**config.mk**
```make
export PLATFORM = ihp-sg13g2
export DESIGN_NAME = fetch_stage
export DESIGN_NICKNAME = d
export VERILOG_FILES = /design/src/rtl/mips_pkg.sv /design/src/rtl/if_id_register.sv /design/src/rtl/fetch_stage.sv
export SDC_FILE = /design/constraint.sdc
export NUM_CORES = 1
export LEC_CHECK = 0
export BUFFER_PORTS_ARGS = -buffer_cell sg13g2_buf_2
export CORE_MARGIN = 35
export CORE_UTILIZATION = 45
export CTS_CLUSTER_DIAMETER = 80
export DETAILED_ROUTE_END_ITERATION = 10
export PLACE_DENSITY = 0.72
export SYNTH_ARGS = -nofsm -noshare
export SYNTH_HDL_FRONTEND = slang
export SYNTH_SLANG_ARGS = --single-unit
```
**constraint.sdc**
```tcl
create_clock -name clock_in -period 2.65 [get_ports clock_in]
set_input_delay 0.265 -clock clock_in [delete_from_list [all_inputs] [get_ports clock_in]]
set_output_delay 0.265 -clock clock_in [all_outputs]
set_load 0.01 [all_outputs]
```
**src/rtl/mips_pkg.sv**
```systemverilog
// Shared MIPS pipeline definitions: widths, the NOP encoding and the IF/ID
// pipeline register layout reused by the ID stage.
package mips_pkg;

    localparam int INSTR_W  = 32;
    localparam int ADDR_W   = 32;
    localparam int OPCODE_W = 6;

    // All-zero word: decodes as an R-type write to $0, i.e. a harmless bubble.
    localparam logic [INSTR_W-1:0] NOP_INSTR = 32'h0000_0000;

    typedef struct packed {
        logic [INSTR_W-1:0] instr;
        logic [ADDR_W-1:0]  pc_plus4;
        logic               valid;
    } if_id_t;

endpackage

```
**src/rtl/if_id_register.sv**
```systemverilog
// IF/ID pipeline register. Flush beats load; with neither asserted the
// contents hold. Reset and flush both produce the bubble encoding.
module if_id_register
    import mips_pkg::*;
(
    input  logic   clock_in,
    input  logic   reset_n_in,
    input  logic   load_in,
    input  logic   flush_in,
    input  if_id_t d_in,
    output if_id_t q_out
);

    // Bubble / load / hold selection for the pipeline register.
    always_ff @(posedge clock_in or negedge reset_n_in) begin
        if (!reset_n_in) begin
            q_out <= '{instr: NOP_INSTR, pc_plus4: '0, valid: 1'b0};
        end else if (flush_in) begin
            q_out <= '{instr: NOP_INSTR, pc_plus4: '0, valid: 1'b0};
        end else if (load_in) begin
            q_out <= d_in;
        end
    end

endmodule

```
**src/rtl/fetch_stage.sv**
```systemverilog
// Instruction-fetch stage: program counter, imem address and IF/ID register.
// Optional feature macro: FETCH_DELAY_SLOT_EN -- when defined, a redirect
// keeps the instruction fetched in that cycle (branch delay slot) instead of
// flushing IF/ID to a bubble. The PC takes the target either way.
module fetch_stage
    import mips_pkg::*;
#(
    parameter logic [31:0] RESET_PC = 32'h0000_0000
) (
    input  logic        clock_in,
    input  logic        reset_n_in,
    input  logic        stall_in,
    input  logic        redirect_in,
    input  logic [31:0] redirect_pc_in,
    output logic [31:0] imem_addr_out,
    input  logic [31:0] imem_data_in,
    output logic [31:0] instr_out,
    output logic [5:0]  opcode_out,
    output logic [31:0] pc_plus4_out,
    output logic        valid_out
);

    logic [ADDR_W-1:0] pc;
    logic [ADDR_W-1:0] pc_plus4;
    logic              ifid_load;
    logic              ifid_flush;
    if_id_t            ifid_d;
    if_id_t            ifid_q;

    // Wraps modulo 2^32 naturally.
    assign pc_plus4 = pc + 32'd4;

    // PC next state: redirect (older instruction) overrides the stall.
    always_ff @(posedge clock_in or negedge reset_n_in) begin
        if (!reset_n_in) begin
            pc <= RESET_PC;
        end else if (redirect_in) begin
            pc <= {redirect_pc_in[31:2], 2'b00};
        end else if (!stall_in) begin
            pc <= pc_plus4;
        end
    end

`ifdef FETCH_DELAY_SLOT_EN
    // The delay-slot instruction is fetched this cycle and must execute.
    assign ifid_flush = 1'b0;
    assign ifid_load  = redirect_in | ~stall_in;
`else
    assign ifid_flush = redirect_in;
    assign ifid_load  = ~stall_in;
`endif

    assign ifid_d = '{instr: imem_data_in, pc_plus4: pc_plus4, valid: 1'b1};

    if_id_register u_if_id (
        .clock_in   (clock_in),
        .reset_n_in (reset_n_in),
        .load_in    (ifid_load),
        .flush_in   (ifid_flush),
        .d_in       (ifid_d),
        .q_out      (ifid_q)
    );

    assign imem_addr_out = pc;
    assign instr_out     = ifid_q.instr;
    assign opcode_out    = ifid_q.instr[31:26];
    assign pc_plus4_out  = ifid_q.pc_plus4;
    assign valid_out     = ifid_q.valid;

endmodule
```
**ihp-sg13g2_excerpts/config.mk**
```make
# Excerpt of ihp-sg13g2/config.mk
# A value set with ?= is a default, which the design's own settings replace.
export DONT_USE_CELLS += \
sg13g2_lgcp_1 \
sg13g2_sighold \
sg13g2_slgcp_1 \
sg13g2_dfrbp_2
export IO_PLACER_V ?= Metal2
export IO_PLACER_H ?= Metal3
export MIN_ROUTING_LAYER    ?= Metal2
export MAX_ROUTING_LAYER    ?= Metal5
```
**ihp-sg13g2_excerpts/tech.lef**
```lef
# Excerpt of ihp-sg13g2/lef/sg13g2_tech.lef
LAYER Metal1
  TYPE ROUTING ;
  DIRECTION HORIZONTAL ;
  PITCH 0.42 ;
  WIDTH 0.16 ;
END Metal1
LAYER Metal2
  TYPE ROUTING ;
  DIRECTION VERTICAL ;
  PITCH 0.48 ;
  WIDTH 0.20 ;
END Metal2
LAYER Metal3
  TYPE ROUTING ;
  DIRECTION HORIZONTAL ;
  PITCH 0.42 ;
  WIDTH 0.20 ;
END Metal3
LAYER Metal4
  TYPE ROUTING ;
  DIRECTION VERTICAL ;
  PITCH 0.48 ;
  WIDTH 0.20 ;
END Metal4
LAYER Metal5
  TYPE ROUTING ;
  DIRECTION HORIZONTAL ;
  PITCH 0.42 ;
  WIDTH 0.20 ;
END Metal5
# Excerpt of ihp-sg13g2/lef/sg13g2_stdcell.lef
SITE CoreSite
  CLASS CORE ;
  SIZE 0.48 BY 3.78 ;
END CoreSite
```
**ihp-sg13g2_excerpts/setRC.tcl**
```tcl
# Excerpt of ihp-sg13g2/setRC.tcl
# kohm/um and pF/um, for estimates until the routed wires are extracted.
set_layer_rc -layer Metal2 -resistance 2.53519E-03 -capacitance 1.69121E-04
set_layer_rc -layer Metal3 -resistance 1.54329E-03 -capacitance 1.82832E-04
set_layer_rc -layer Metal4 -resistance 6.31424E-04 -capacitance 1.66454E-04
set_layer_rc -layer Metal5 -resistance 6.84051E-04 -capacitance 8.57431E-05
set_wire_rc -signal -resistance 2.07259E-03 -capacitance 1.73072E-04
set_wire_rc -clock -resistance 2.48603E-03 -capacitance 1.44812E-04
```
**ihp-sg13g2_excerpts/cells.lib**
```liberty
/* Excerpt of the cell library that the flow read, with its values unchanged. Cells: for some kinds
   of gate, the type with the most total area after synthesis of run 1. It also covers part of the
   worst setup path after layout of run 1. Delay tables are given for some arcs of that path. Other
   cells, attributes and tables are omitted. */
/* ihp-sg13g2/lib/sg13g2_stdcell_typ_1p20V_25C.lib */
library (sg13g2_stdcell_typ_1p20V_25C) {
  delay_model : table_lookup;
  capacitive_load_unit (1,pf);
  leakage_power_unit : "1pW";
  time_unit : "1ns";
  voltage_unit : "1V";
  input_threshold_pct_fall : 50;
  input_threshold_pct_rise : 50;
  nom_temperature : 25;
  nom_voltage : 1.2;
  output_threshold_pct_fall : 50;
  output_threshold_pct_rise : 50;
  slew_lower_threshold_pct_fall : 20;
  slew_lower_threshold_pct_rise : 20;
  slew_upper_threshold_pct_fall : 80;
  slew_upper_threshold_pct_rise : 80;
  operating_conditions (sg13g2_stdcell_typ_1p20V_25C) {
    process : 1;
    temperature : 25;
    voltage : 1.2;
  }
  lu_table_template (TIMING_DELAY_7x7ds1) {
    variable_1 : input_net_transition;
    variable_2 : total_output_net_capacitance;
  }
  cell (sg13g2_a21oi_1) {
    area : 9.072;
    cell_leakage_power : 114.477;
    pin (Y) {
      direction : "output";
      function : "!((A1*A2)+B1)";
    }
    pin (A1) {
      direction : "input";
      capacitance : 0.00301392;
    }
    pin (A2) {
      direction : "input";
      capacitance : 0.00304949;
    }
    pin (B1) {
      direction : "input";
      capacitance : 0.00287829;
    }
  }
  cell (sg13g2_buf_1) {
    area : 7.2576;
    pin (X) {
      direction : "output";
      function : "A";
      timing () {
        related_pin : "A";
        timing_sense : positive_unate;
        timing_type : combinational;
        cell_rise (TIMING_DELAY_7x7ds1) {
          index_1 ("0.0186, 0.0966, 0.174, 0.3294, 0.6408, 1.263, 2.5074");
          index_2 ("0.001, 0.0234, 0.039, 0.0648, 0.108, 0.18, 0.3");
          values ( \
            "0.0497009, 0.115315, 0.158891, 0.230819, 0.350969, 0.551218, 0.884669", \
            "0.0829743, 0.149228, 0.192875, 0.26469, 0.385024, 0.585176, 0.91895", \
            "0.103788, 0.170779, 0.214343, 0.286279, 0.406452, 0.606907, 0.940268", \
            "0.132908, 0.202704, 0.246186, 0.317797, 0.437829, 0.63809, 0.971759", \
            "0.172056, 0.249008, 0.292117, 0.363637, 0.483223, 0.683356, 1.01661", \
            "0.224761, 0.315172, 0.358203, 0.429152, 0.5489, 0.747993, 1.08054", \
            "0.295565, 0.406667, 0.45348, 0.525325, 0.64542, 0.845755, 1.1786" \
          );
        }
      }
    }
    pin (A) {
      direction : "input";
      capacitance : 0.00226339;
    }
  }
  cell (sg13g2_dfrbpq_1) {
    area : 48.9888;
    cell_leakage_power : 510.516;
    pin (Q) {
      direction : "output";
      function : "IQ";
    }
    pin (CLK) {
      direction : "input";
      capacitance : 0.00276968;
    }
    pin (D) {
      direction : "input";
      capacitance : 0.00141962;
    }
    pin (RESET_B) {
      direction : "input";
      capacitance : 0.00508666;
    }
    ff (IQ,IQN) {
      clear : "RESET_B'";
      clocked_on : "CLK";
      next_state : "D";
    }
  }
  cell (sg13g2_nand2_1) {
    area : 7.2576;
    cell_leakage_power : 81.2456;
    pin (Y) {
      direction : "output";
      function : "!(A*B)";
    }
    pin (A) {
      direction : "input";
      capacitance : 0.00288593;
    }
    pin (B) {
      direction : "input";
      capacitance : 0.00297812;
    }
  }
  cell (sg13g2_nand4_1) {
    area : 10.8864;
    pin (Y) {
      direction : "output";
      function : "!(A*B*C*D)";
      timing () {
        related_pin : "B";
        timing_sense : negative_unate;
        timing_type : combinational;
        cell_fall (TIMING_DELAY_7x7ds1) {
          index_1 ("0.0186, 0.0966, 0.174, 0.3294, 0.6408, 1.263, 2.5074");
          index_2 ("0.001, 0.0234, 0.039, 0.0648, 0.108, 0.18, 0.3");
          values ( \
            "0.0712232, 0.249198, 0.371532, 0.573904, 0.912287, 1.4768, 2.41725", \
            "0.0971045, 0.281225, 0.404159, 0.607289, 0.945852, 1.51009, 2.45048", \
            "0.115536, 0.311595, 0.435433, 0.638403, 0.97753, 1.54208, 2.48256", \
            "0.142168, 0.366828, 0.495835, 0.701153, 1.0408, 1.60588, 2.54714", \
            "0.179651, 0.458491, 0.602686, 0.821321, 1.16821, 1.73442, 2.67545", \
            "0.235331, 0.597597, 0.774187, 1.02576, 1.4034, 1.98936, 2.93715", \
            "0.322433, 0.80121, 1.02814, 1.34115, 1.78887, 2.44142, 3.4374" \
          );
        }
      }
    }
    pin (A) {
      direction : "input";
      capacitance : 0.00287103;
    }
    pin (B) {
      direction : "input";
      capacitance : 0.00301034;
    }
    pin (C) {
      direction : "input";
      capacitance : 0.00302907;
    }
    pin (D) {
      direction : "input";
      capacitance : 0.00299934;
    }
  }
  cell (sg13g2_nor4_2) {
    area : 21.7728;
    pin (Y) {
      direction : "output";
      function : "!(A+B+C+D)";
      timing () {
        related_pin : "A";
        timing_sense : negative_unate;
        timing_type : combinational;
        cell_rise (TIMING_DELAY_7x7ds1) {
          index_1 ("0.0186, 0.0966, 0.174, 0.3294, 0.6408, 1.263, 2.5074");
          index_2 ("0.001, 0.0468, 0.078, 0.1296, 0.216, 0.36, 0.6");
          values ( \
            "0.111204, 0.386114, 0.570494, 0.875226, 1.38517, 2.23498, 3.65122", \
            "0.13666, 0.41212, 0.597162, 0.9026, 1.41326, 2.26325, 3.67965", \
            "0.153314, 0.431654, 0.616906, 0.92241, 1.43355, 2.28362, 3.69974", \
            "0.175937, 0.465974, 0.651832, 0.95763, 1.47227, 2.31937, 3.73643", \
            "0.202236, 0.523651, 0.715443, 1.02435, 1.53574, 2.3867, 3.80406", \
            "0.226634, 0.61119, 0.819002, 1.14323, 1.66535, 2.51877, 3.93516", \
            "0.251214, 0.738489, 0.981652, 1.3404, 1.89618, 2.77534, 4.20275" \
          );
        }
      }
    }
    pin (A) {
      direction : "input";
      capacitance : 0.00575888;
    }
    pin (B) {
      direction : "input";
      capacitance : 0.00571716;
    }
    pin (C) {
      direction : "input";
      capacitance : 0.00567206;
    }
    pin (D) {
      direction : "input";
      capacitance : 0.00553397;
    }
  }
}
```
# ---- Use of the excerpt's cells after synthesis of run 1
# cell count total_area_um2
set synth_cells_by_type {}
lappend synth_cells_by_type {dfrbpq_1 94 4604.9}
lappend synth_cells_by_type {nand2_1 123 892.7}
lappend synth_cells_by_type {a21oi_1 61 553.4}
lappend synth_cells_by_type {buf_1 44 319.3}
lappend synth_cells_by_type {nand4_1 23 250.4}
lappend synth_cells_by_type {nor4_2 2 43.5}
lappend synth_cells_by_type {{other types (22)} 186 2092.0}
lappend synth_cells_by_type {total 533 8756.3}

# ---- Worst setup path after layout of run 1, arc by arc
# Extracted parasitics: loads include the wires, and delays are computed at the effective capacitance, not at the whole load.
dict set report layout_launch {
  path_type {register to register}
  launch_clk_at_ns 0.2927
}
# cell arc edges wire_delay_in_ns in_slew_ns fanout output_load_pF cell_delay_ns
set layout_path_arcs {}
lappend layout_path_arcs {dfrbpq_1 CLK->Q rise->rise 0.0000 0.0284 7 0.0354 0.2594}
lappend layout_path_arcs {nand4_1 B->Y rise->fall 0.0004 0.1489 4 0.0269 0.3293}
lappend layout_path_arcs {nor4_2 A->Y fall->rise 0.0006 0.3193 8 0.0369 0.4007}
lappend layout_path_arcs {buf_1 A->X rise->rise 0.0009 0.3638 7 0.0271 0.2179}
lappend layout_path_arcs {buf_1 A->X rise->rise 0.0004 0.1185 8 0.0345 0.1860}
lappend layout_path_arcs {nand4_1 D->Y rise->fall 0.0003 0.1462 1 0.0080 0.1779}
lappend layout_path_arcs {xor2_1 B->X fall->fall 0.0001 0.1349 1 0.0050 0.1339}
lappend layout_path_arcs {a21oi_1 A2->Y fall->rise 0.0000 0.0676 1 0.0018 0.0776}
dict set report layout_capture {
  t_arrival_ns 2.0782
  required_time_ns 2.8185
  setup_slack_ns 0.7402
}

==> results of run 1 <==
==> flip-flops by register name, summed over array words and instances (netlist names) <==
signal         cells
u_if_id.q_out     64
imem_addr_out     30
==> worst max-delay path, cell delays in order (launching register included) <==
cell,delay (ns)
dfrbpq_1,0.26
nand4_1,0.33
nor4_2,0.40
buf_1,0.22
buf_1,0.19
nand4_1,0.18
xor2_1,0.13
a21oi_1,0.08
==> cells by family after synthesis <==
kind of cell              count (synthesis)  synth area share
buffers and inverters                    64           0.06444
DFF                                      94            0.5259
other                                     1         0.0008288
xor gates and xnor gates                 58           0.09615
AOI/OAI and AO/OA                       107            0.1109
and+or+nand+nor                         209            0.2018
==> metrics by stage <==
step	hold slack [ns]	utilization	setup WS [ns]	cells	cell area [sq um]
4_1_cts	0.1052	0.5802	0.7020	727	10990
2_1_floorplan	0.2995	-	1.283	534	8764
3_3_place_gp	0.2869	0.5400	0.8026	708	10230
3_5_place_dp	0.2904	0.5400	0.7490	708	10230
5_1_grt	0.1104	0.5802	0.5591	727	10990
6_report	0.1339	0.5802	0.7402	727	10990
==> worst max-delay path by stage <==
stage,start,to,depth (start not counted)
3_5_place_dp,imem_addr_out[8],u_if_id.q_out[31],7
4_1_cts,imem_addr_out[8],u_if_id.q_out[31],7
5_1_grt,imem_addr_out[8],u_if_id.q_out[30],7
2_1_floorplan,imem_addr_out[8],imem_addr_out[23],7
3_3_place_gp,imem_addr_out[8],u_if_id.q_out[31],7
6_report,imem_addr_out[8],u_if_id.q_out[31],7
==> metal layers <==
metal | track usage | share of wire | vias to the layer above
Metal5 | 0 | 0 | -
Metal4 | 0.0007778 | 0.015 | 0
Metal3 | 0.1137 | 0.48 | 67
Metal2 | 0.1561 | 0.51 | 1991
Metal1 | - | - | 2228
==> cell usage after synthesis <==
cell      instances  area, sq um
xnor2_1          21        304.8
nand3_1          17        154.2
nor2b_1           1        9.072
nand2b_1          2        18.14
buf_8             5        117.9
nand2_1         123        892.7
nor4_2            2        43.55
nor2_1           17        123.4
o21ai_1          46        417.3
nor4_1            2        21.77
and3_2            1        12.70
inv_8             1        18.14
nand4_1          23        250.4
nor3_2            1        16.33
nor3_1            2        18.14
inv_1             5        27.22
tielo             1        7.258
xor2_1           37        537.1
or4_1             1        14.52
and2_1            7        63.50
and3_1            5        63.50
dfrbpq_1         94         4605
nand3b_1          1        12.70
buf_2             9        81.65
buf_1            44        319.3
and4_1            3        43.55
a21oi_1          61        553.4
or2_1             1        9.072
==> where the power goes <==
part | switching [mW] | total (mW) | internal, mW
clock network | 0.414 | 1.32 | 0.904
logic | 0.198 | 0.352 | 0.153
registers | 0.0590 | 2.09 | 2.03
==> layout make-up <==
class,instances,area [sq um],area share
flip-flops and latches,94,4605,0.4190
multi-input cells,374,3580,0.3257
repair buffers,232,1985,0.1806
clock buffers,17,749.3,0.06819
inverters,6,45.36,0.004127
tie cells,2,14.52,0.001321
clock inverters,2,10.89,0.0009906
==> flow_metrics.py, run 1 <==
metrics = {
    "routing": {
        "wl_metal2_microns": 11260,
        "wl_metal4_microns": 335,
        "metal3_length_microns": 10660,
        "dr.pass1.iters": 4,
        "wirelength_microns": 22260,
        "ant_nets": 0,
        "drtIter0Drc": 262,
        "drc": 0,
        "num_vias": 4286,
        "viasPerCell": 5.895,
        "wire_per_inst_microns": 30.62,
    },
    "global_routing": {
        "grt_pass1_wl_microns": 32850,
        "antenna_found_initial": 0,
        "grt_overflow_total": 0,
        "grt_max_degree": 17,
        "grt_pass1_vias": 4412,
        "track_usage": 0.06662,
    },
    "hold_path": {
        "min-delay-start": "redirect_pc_in[5]",
        "hold_end": "imem_addr_out[5]",
        "hold_path_class": "primary input to flop",
        "whs_path_depth": 3,
    },
    "floorplan": {
        "top_level_ports": 171,
        "die_h_microns": 209.5,
        "initial_core_util": 0.4623,
        "rows": 36,
        "core-area_sq_mm": 0.01894,
        "die_w_microns": 209.5,
        "die_area_sq_mm": 0.04389,
        "tap_cells": 0,
    },
    "synthesis": {
        "synth-seq-cells": 94,
        "synth_warnings": 1,
        "synthCells": 533,
        "ys_seq_area_frac": 0.5259,
        "ys_types": 28,
        "syn_area_per_cell_sq_um": 16.43,
        "synthesis.area_sq_mm": 0.008756,
    },
    "clock_network": {
        "clock_path_buffers": 2,
        "cts_resized": 0,
        "cts_tree": "built",
        "cts_buffers": 17,
        "h-tree-depth": 4,
        "clkTransAtPathRegs_ns": 0.03,
        "clk_latency_ns": 0.29,
        "postCtsSetupBuffers": 0,
        "clock_sinks": 94,
        "cts_root_buffer": "buf_8",
        "hold_buffers": 0,
    },
    "final_layout": {
        "drive_above_1_share": 0.2586,
        "nFillCells": 1070,
        "nNetsFinal": 795,
        "area_delta_synth_final_pct": 25.51,
        "layout_commonest_cell": "buf_2",
        "final_cell_mix": "166 x buf_2, 123 x nand2_1, 94 x dfrbpq_1, 66 x buf_1, 61 x a21oi_1",
        "antenna_cells": 0,
    },
    "sta": {
        "setup_viol": 0,
        "finalCritPeriodShare": 0.7207,
        "drv_fanout": 1,
        "finalSetupTns_ns": 0,
        "maxSlewHeadroom": 0.8362,
        "rsz0062_at_grt": "false",
        "fmax_mhz": 523.6,
        "worstMarginPinSlew_ns": 0.4107,
        "slew_violations": 0,
        "hold_viol_final": 0,
        "finalCriticalPeriod_ns": 1.910,
        "clock_skew_ns": 0.005489,
    },
    "status": {
        "violations": "max-fanout violations",
        "status": "finished, violations left",
    },
    "critical_path": {
        "path_class": "flop to flop",
        "critPathCaptureType": "flop",
        "reg2reg_slack_ns": 0.74,
        "cp.required_ns": 2.82,
        "startpoint_type": "flop",
        "reg2reg_depth": 7,
        "r2r-end": "u_if_id.q_out[31]",
        "crit_arrival_ns": 2.08,
        "r2r-start": "imem_addr_out[8]",
        "path_max_fanout": 8,
    },
    "pwr": {
        "p_leak_nw": 556.5,
        "finalPower_mw": 3.757,
        "p_per_area_mw_per_mm2": 341.9,
        "peakVddDrop_v": 0.004162,
    },
    "place": {
        "place.gp.congestion": 0.5875,
        "port_buffers": 166,
        "dp_hpwl_microns": 18470,
    },
    "run": {
        "cap_viol_max_count": 0,
    },
}
(Power assumes the default switching activity.)
==> run 2: changes to the inputs <==
Settings changed: ABC_AREA from default to 1, PLACE_DENSITY 0.72 to 0.77.
Clock period 2.65 ns to 1.5 ns, I/O delays scaled along.
==> run 2 against run 1 <==
Against the previous run: the flow finishes with violations (max-fanout violations, negative setup slack); core utilization up 9.2 points; die area down 7.8%; clock-buffer cell count up 12; routed wire length down 2.2%; sequential share of layout area about the same; first-iteration DRC count down 15%; synthesized cell count down 5.8%; combinational power up 88%; largest cell class unchanged.
==> flow_metrics.py, run 2 <==
metrics = {
    "global_routing": {
        "grt_pass1_wl_microns": 31420,
        "antenna_found_initial": 0,
        "grt_overflow_total": 0,
        "grt_pass1_vias": 4321,
        "track_usage": 0.07086,
        "grt_max_degree": 17,
    },
    "floorplan": {
        "core-area_sq_mm": 0.01635,
        "die_area_sq_mm": 0.04044,
        "tap_cells": 0,
        "initial_core_util": 0.4732,
        "rows": 33,
        "die_w_microns": 201.1,
        "die_h_microns": 201.1,
        "top_level_ports": 171,
    },
    "place": {
        "place.gp.congestion": 0.5546,
        "placed_cells": 707,
        "port_buffers": 166,
        "dp_hpwl_microns": 17160,
    },
    "sta": {
        "finalCriticalPeriod_ns": 1.710,
        "fmax_mhz": 584.7,
        "maxSlewHeadroom": 0.9052,
        "finalCritPeriodShare": 1.140,
        "hold_viol_final": 0,
        "fin_ws_ns": -0.2104,
        "clock_skew_ns": 0.005904,
        "rsz0062_at_grt": "true",
        "slew_violations": 0,
        "setup_viol": 21,
        "drv_fanout": 1,
        "worstMarginPinSlew_ns": 0.2378,
    },
    "final_layout": {
        "nFillCells": 801,
        "nNetsFinal": 853,
        "fin_cells": 797,
        "largest_register_ffs": 64,
        "multiInputGateArea_sq_mm": 0.002428,
        "top_register": "u_if_id.q_out",
        "area_delta_synth_final_pct": 42.04,
        "drive_above_1_share": 0.2698,
        "antenna_cells": 0,
        "final_cell_mix": "170 x buf_2, 115 x nand2_1, 93 x inv_1, 92 x dfrbpq_1, 81 x buf_1",
        "seq_area_sq_mm": 0.004609,
        "layout_commonest_cell": "buf_2",
    },
    "synthesis": {
        "synth_common_cells": "122 x nand2_1, 95 x inv_1, 94 x dfrbpq_1",
        "synth.area.top_cells": "dfrbpq_1 60%, nand2_1 11%, o21ai_1 7.5%",
        "synth_compound_area_frac": 0.09264,
        "synth-seq-cells": 94,
        "synth_simple_gate_area_frac": 0.2149,
        "ys_types": 20,
        "synthesis.area_sq_mm": 0.007735,
        "synth_warnings": 1,
        "ys_seq_area_frac": 0.5954,
        "synth_comb_area_leader": "simple AND/OR/NAND/NOR gates",
        "synth_xor_area_frac": 0,
        "yosysTopAreaCellShare": 0.5954,
        "synthCells": 502,
        "syn_area_per_cell_sq_um": 15.41,
        "synth.most_common_cell": "nand2_1",
        "synthMuxAreaShare": 0,
        "ys.flop_type": "dfrbpq_1",
        "synth_top_area_cell": "dfrbpq_1",
    },
    "pwr": {
        "p_clk_frac": 0.263,
        "peakVddDrop_v": 0.007589,
        "p_leak_nw": 418.7,
        "finalPower_mw": 5.883,
        "switching_power_mw": 1.074,
        "combPwrFrac": 0.112,
        "p_per_area_mw_per_mm2": 535.5,
        "p_int_mw": 4.808,
        "power_switching_share": 0.1826,
        "p_seq_frac": 0.625,
    },
    "routing": {
        "drc": 0,
        "wirelength_microns": 21770,
        "ant_nets": 0,
        "dr.pass1.iters": 4,
        "drtIter0Drc": 224,
        "viasPerCell": 5.178,
        "num_vias": 4127,
        "wire_per_inst_microns": 27.32,
    },
    "clock_network": {
        "cts_buffers": 17,
        "cts_root_buffer": "buf_4",
        "clk_latency_ns": 0.34,
        "clock_sinks": 94,
        "h-tree-depth": 4,
        "clkTransAtPathRegs_ns": 0.04,
        "clock_path_buffers": 2,
        "cts_tree": "built",
    },
    "critical_path": {
        "path_max_fanout": 4,
        "startpoint_type": "flop",
        "reg2reg_slack_ns": -0.21,
        "cp.required_ns": 1.71,
        "crit_arrival_ns": 1.92,
        "critical_path.max_stage_delay_ns": 0.19,
        "cp.buffers_inverters": 2,
        "cp_top_family": "simple AND/OR/NAND/NOR gates",
        "cp_slowest_cell": "dfrbpq_2",
        "critPathCaptureType": "flop",
        "path_class": "flop to flop",
        "crit_path_cell_trace": "nand2_2 -> nor3_2 -> nand4_1 -> nor3_2 -> nand4_1 -> nor3_2 -> nand3_1 -> buf_4 -> nor2b_2 -> buf_1 -> nand2_2 -> nand2_2 -> nand3_1 -> o21ai_1",
    },
    "hold_path": {
        "hold_path_class": "primary input to flop",
    },
    "run": {
        "cap_viol_max_count": 0,
    },
    "status": {
        "violations": "max-fanout violations, negative setup slack",
        "status": "finished, violations left",
    },
}
run 2: worst paths after layout:
path / cells past startpoint / endpoint / startpoint
setup / recovery: 14 / u_if_id.q_out[28] / imem_addr_out[2]
hold / removal: 3 / imem_addr_out[23] / redirect_pc_in[23]
setup reg to reg: 14 / u_if_id.q_out[28] / imem_addr_out[2]
hold reg to reg: 2 / u_if_id.q_out[45] / u_if_id.q_out[45]
max in group asynchronous: 3 / u_if_id.q_out[8] / reset_n_in
min in group asynchronous: 1 / u_if_id.q_out[42] / reset_n_in
run 2: power by group through the flow:
stage                     Combinational (mW)  Clock, mW  Sequential (mW)
after global routing                   0.735       1.67             3.69
after global placement                 0.572          0             3.70
final                                  0.661       1.55             3.68
after floorplan                        0.194          0             3.74
after CTS                              0.657       1.59             3.67
after detailed placement               0.581          0             3.71
run 2: layout make-up:
type | instances | area share
Sequential cell | 94 | 0.4195
Timing Repair Buffer | 292 | 0.2659
Multi-Input combinational cell | 283 | 0.2210
Inverter | 95 | 0.04773
Clock buffer | 29 | 0.04360
Tie cell | 2 | 0.001321
Clock inverter | 2 | 0.0009909
run 2: routing by layer:
metal,track usage,wire (microns),up-vias
Metal1,-,-,2220
Metal2,0.1885,12480,1843
Metal3,0.1039,8854,62
Metal4,0.0001096,431,2
Metal5,0,5,-
run 2: through the flow:
step                hold WS [ns]  setup TNS (ns)  worst slack (ns)  utilization  instance area, sq um
floorplan                 0.2470          -3.998           -0.2275            -                  7753
global placement          0.2766          -1.689           -0.1485       0.5830                  9529
detailed placement        0.2812          -2.580           -0.1889       0.5830                  9529
CTS                    0.0003094          -2.740           -0.1845       0.6606                 10800
global route           0.0006046          -7.300           -0.3662       0.6721                 10990
finish                   0.01881          -2.958           -0.2104       0.6721                 10990
run 2: worst min-delay path: cells and delay by family:
| family | cells | cell delay, ns |
|---|---|---|
| buf+inv | 1 | 0.06 |
| simple gates | 2 | 0.11 |
run 2: kinds of logic (layout without fill, tap and decap cells):
family / Yosys count / count (layout)
compound gates: 78 / 78
simple gates: 205 / 205
flops: 94 / 94
buf+inv: 124 / 418
other cells: 1 / 2
run 2: what timing repair did:
| action | in CTS | in global routing |
|---|---|---|
| setup buffers | 7 | 7 |
| pin swaps | 4 | 7 |
| resized for setup | 7 | 15 |
| cloned | 0 | 0 |
| endpoints found under the hold margin | 43 | 7 |
| endpoints found under the setup margin | 22 | 34 |
| hold buffers | 43 | 7 |
==> run 3: changes to the inputs <==
Settings changed: GPL_TIMING_DRIVEN from default to 0.
==> run 3 against run 2 <==
Against the previous run: the run still ends with max-fanout violations, negative setup slack unresolved; via count rose by 7.7%; die area stayed put; hold slack lost 0.0034 ns; critical path depth rose by 1; fmax is 11% lower; total power is 0.87% higher; global-route usage is 0.74 points higher; sequential share of layout area fell by 0.57 points; clock-buffer cell count up 1; critical endpoint is now u_if_id.q_out[27].
==> flow_metrics.py, run 3 (synthesis gave the netlist of run 2 again) <==
metrics = {
    "status": {
        "status": "finished, violations left",
        "violations": "max-fanout violations, negative setup slack",
    },
    "clock_network": {
        "h-tree-depth": 4,
        "clock_sinks": 94,
        "clk_latency_ns": 0.34,
        "cts_tree": "built",
        "clock_path_buffers": 2,
        "cts_root_buffer": "buf_4",
        "clkTransAtPathRegs_ns": 0.04,
        "cts_buffers": 17,
    },
    "final_layout": {
        "largest_register_ffs": 64,
        "drive_above_1_share": 0.2813,
        "fin_cells": 814,
        "antenna_cells": 0,
        "top_register": "u_if_id.q_out",
        "nNetsFinal": 869,
        "layout_commonest_cell": "buf_2",
        "area_delta_synth_final_pct": 44.10,
        "final_cell_mix": "170 x buf_2, 108 x nand2_1, 99 x buf_1, 91 x inv_1, 90 x dfrbpq_1",
    },
    "routing": {
        "wirelength_microns": 24110,
        "wl_metal2_microns": 13340,
        "wl_metal4_microns": 924,
        "num_vias": 4444,
        "wire_per_inst_microns": 29.62,
        "dr.pass1.iters": 4,
        "metal3_length_microns": 9847,
        "viasPerCell": 5.459,
        "drtIter0Drc": 266,
        "ant_nets": 0,
        "drc": 0,
    },
    "sta": {
        "fin_ws_ns": -0.4207,
        "rsz0062_at_grt": "true",
        "finalCritPeriodShare": 1.280,
        "finalSetupTns_ns": -8.262,
        "worstMarginPinSlew_ns": 0.2863,
        "setup_viol": 28,
        "fmax_mhz": 520.6,
        "maxSlewHeadroom": 0.8858,
        "finalCriticalPeriod_ns": 1.921,
        "drv_fanout": 1,
        "clock_skew_ns": 0.003936,
        "hold_viol_final": 0,
        "slew_violations": 0,
    },
    "floorplan": {
        "die_h_microns": 201.1,
        "die_area_sq_mm": 0.04044,
        "tap_cells": 0,
        "initial_core_util": 0.4732,
        "core-area_sq_mm": 0.01635,
        "rows": 33,
        "top_level_ports": 171,
        "die_w_microns": 201.1,
    },
    "critical_path": {
        "path_class": "flop to flop",
        "reg2reg_depth": 15,
        "critPathCaptureType": "flop",
        "crit_arrival_ns": 2.12,
        "cp.required_ns": 1.70,
        "startpoint_type": "flop",
        "path_max_fanout": 3,
    },
    "place": {
        "place.gp.congestion": 0.5539,
        "placed_cells": 702,
        "dp_hpwl_microns": 18340,
        "pre_cts_slack_ns": -0.7033,
        "port_buffers": 165,
    },
    "global_routing": {
        "grt_overflow_total": 0,
        "grt_pass1_wl_microns": 34180,
        "antenna_found_initial": 0,
        "grt_max_degree": 17,
        "track_usage": 0.07821,
        "grt_pass1_vias": 4423,
    },
    "pwr": {
        "peakVddDrop_v": 0.007932,
        "p_leak_nw": 409.2,
        "p_per_area_mw_per_mm2": 532.4,
    },
    "hold_path": {
        "whs_path_depth": 3,
        "hold_path_class": "primary input to flop",
    },
    "run": {
        "cap_viol_max_count": 0,
    },
}
## run 3: final timing paths
check / start / end / slack [ns]
setup / recovery: imem_addr_out[2] / u_if_id.q_out[27] / -0.42
setup reg to reg: imem_addr_out[2] / u_if_id.q_out[27] / -0.42
hold / removal: redirect_pc_in[14] / imem_addr_out[14] / 0.02
hold reg to reg: u_if_id.q_out[2] / u_if_id.q_out[2] / 0.28
min in group asynchronous: reset_n_in / u_if_id.q_out[9] / 0.24
max in group asynchronous: reset_n_in / u_if_id.q_out[55] / 0.51
## run 3: worst max-delay path, stage by stage, from the launching register on
cell,delay (ns)
dfrbpq_2,0.19
nand2_2,0.07
nor3_2,0.09
nand4_1,0.17
nor3_2,0.15
nand4_1,0.13
buf_2,0.12
nor3_2,0.13
nand3_1,0.13
buf_2,0.12
nor2b_2,0.07
buf_2,0.10
nand3_1,0.09
nand2_1,0.05
nand3_1,0.10
o21ai_1,0.06
## run 3: repair_timing
action | CTS | global route
endpoints found under the setup margin | 33 | 45
hold endpoints to repair | 43 | 6
gates cloned | 0 | 0
gates resized for setup | 9 | 23
hold buffers | 43 | 6
pin swaps | 5 | 21
setup buffers | 28 | 14
## run 3: power by group
part           total (mW)  internal [mW]  switching, mW
Sequential           3.68           3.60         0.0874
Clock                1.58          0.906          0.670
Combinational       0.674          0.315          0.359
Total                5.93           4.82           1.12
## run 3: final cells by class
cell class | instances | area [sq um]
Timing Repair Buffer | 279 | 2801
Tie cell | 2 | 14.52
Sequential cell | 94 | 4612
Buffer | 29 | 226.8
Multi-Input combinational cell | 283 | 2466
Clock inverter | 2 | 10.89
Fill cell | 783 | 5200
Inverter | 95 | 528.0
Clock buffer | 30 | 486.3
## run 3: per-layer routing
metal	part of all wire	up-vias	global-route usage
Metal3	0.41	147	0.1143
Metal4	0.038	0	0.001096
Metal2	0.55	2053	0.2076
Metal1	-	2244	-
Metal5	0	-	0
## run 3: per-stage QoR
stage | hold slack [ns] | utilization | total power, mW | instance area (sq um)
floorplan | 0.2470 | - | 3.932 | 7753
global placement | 0.2757 | 0.5659 | 4.253 | 9250
detailed placement | 0.2779 | 0.5810 | 4.295 | 9497
CTS | 0.0001815 | 0.6691 | 5.953 | 10940
finish | 0.01539 | 0.6819 | 5.934 | 11150
global route | 0.0009886 | 0.6819 | 6.135 | 11150
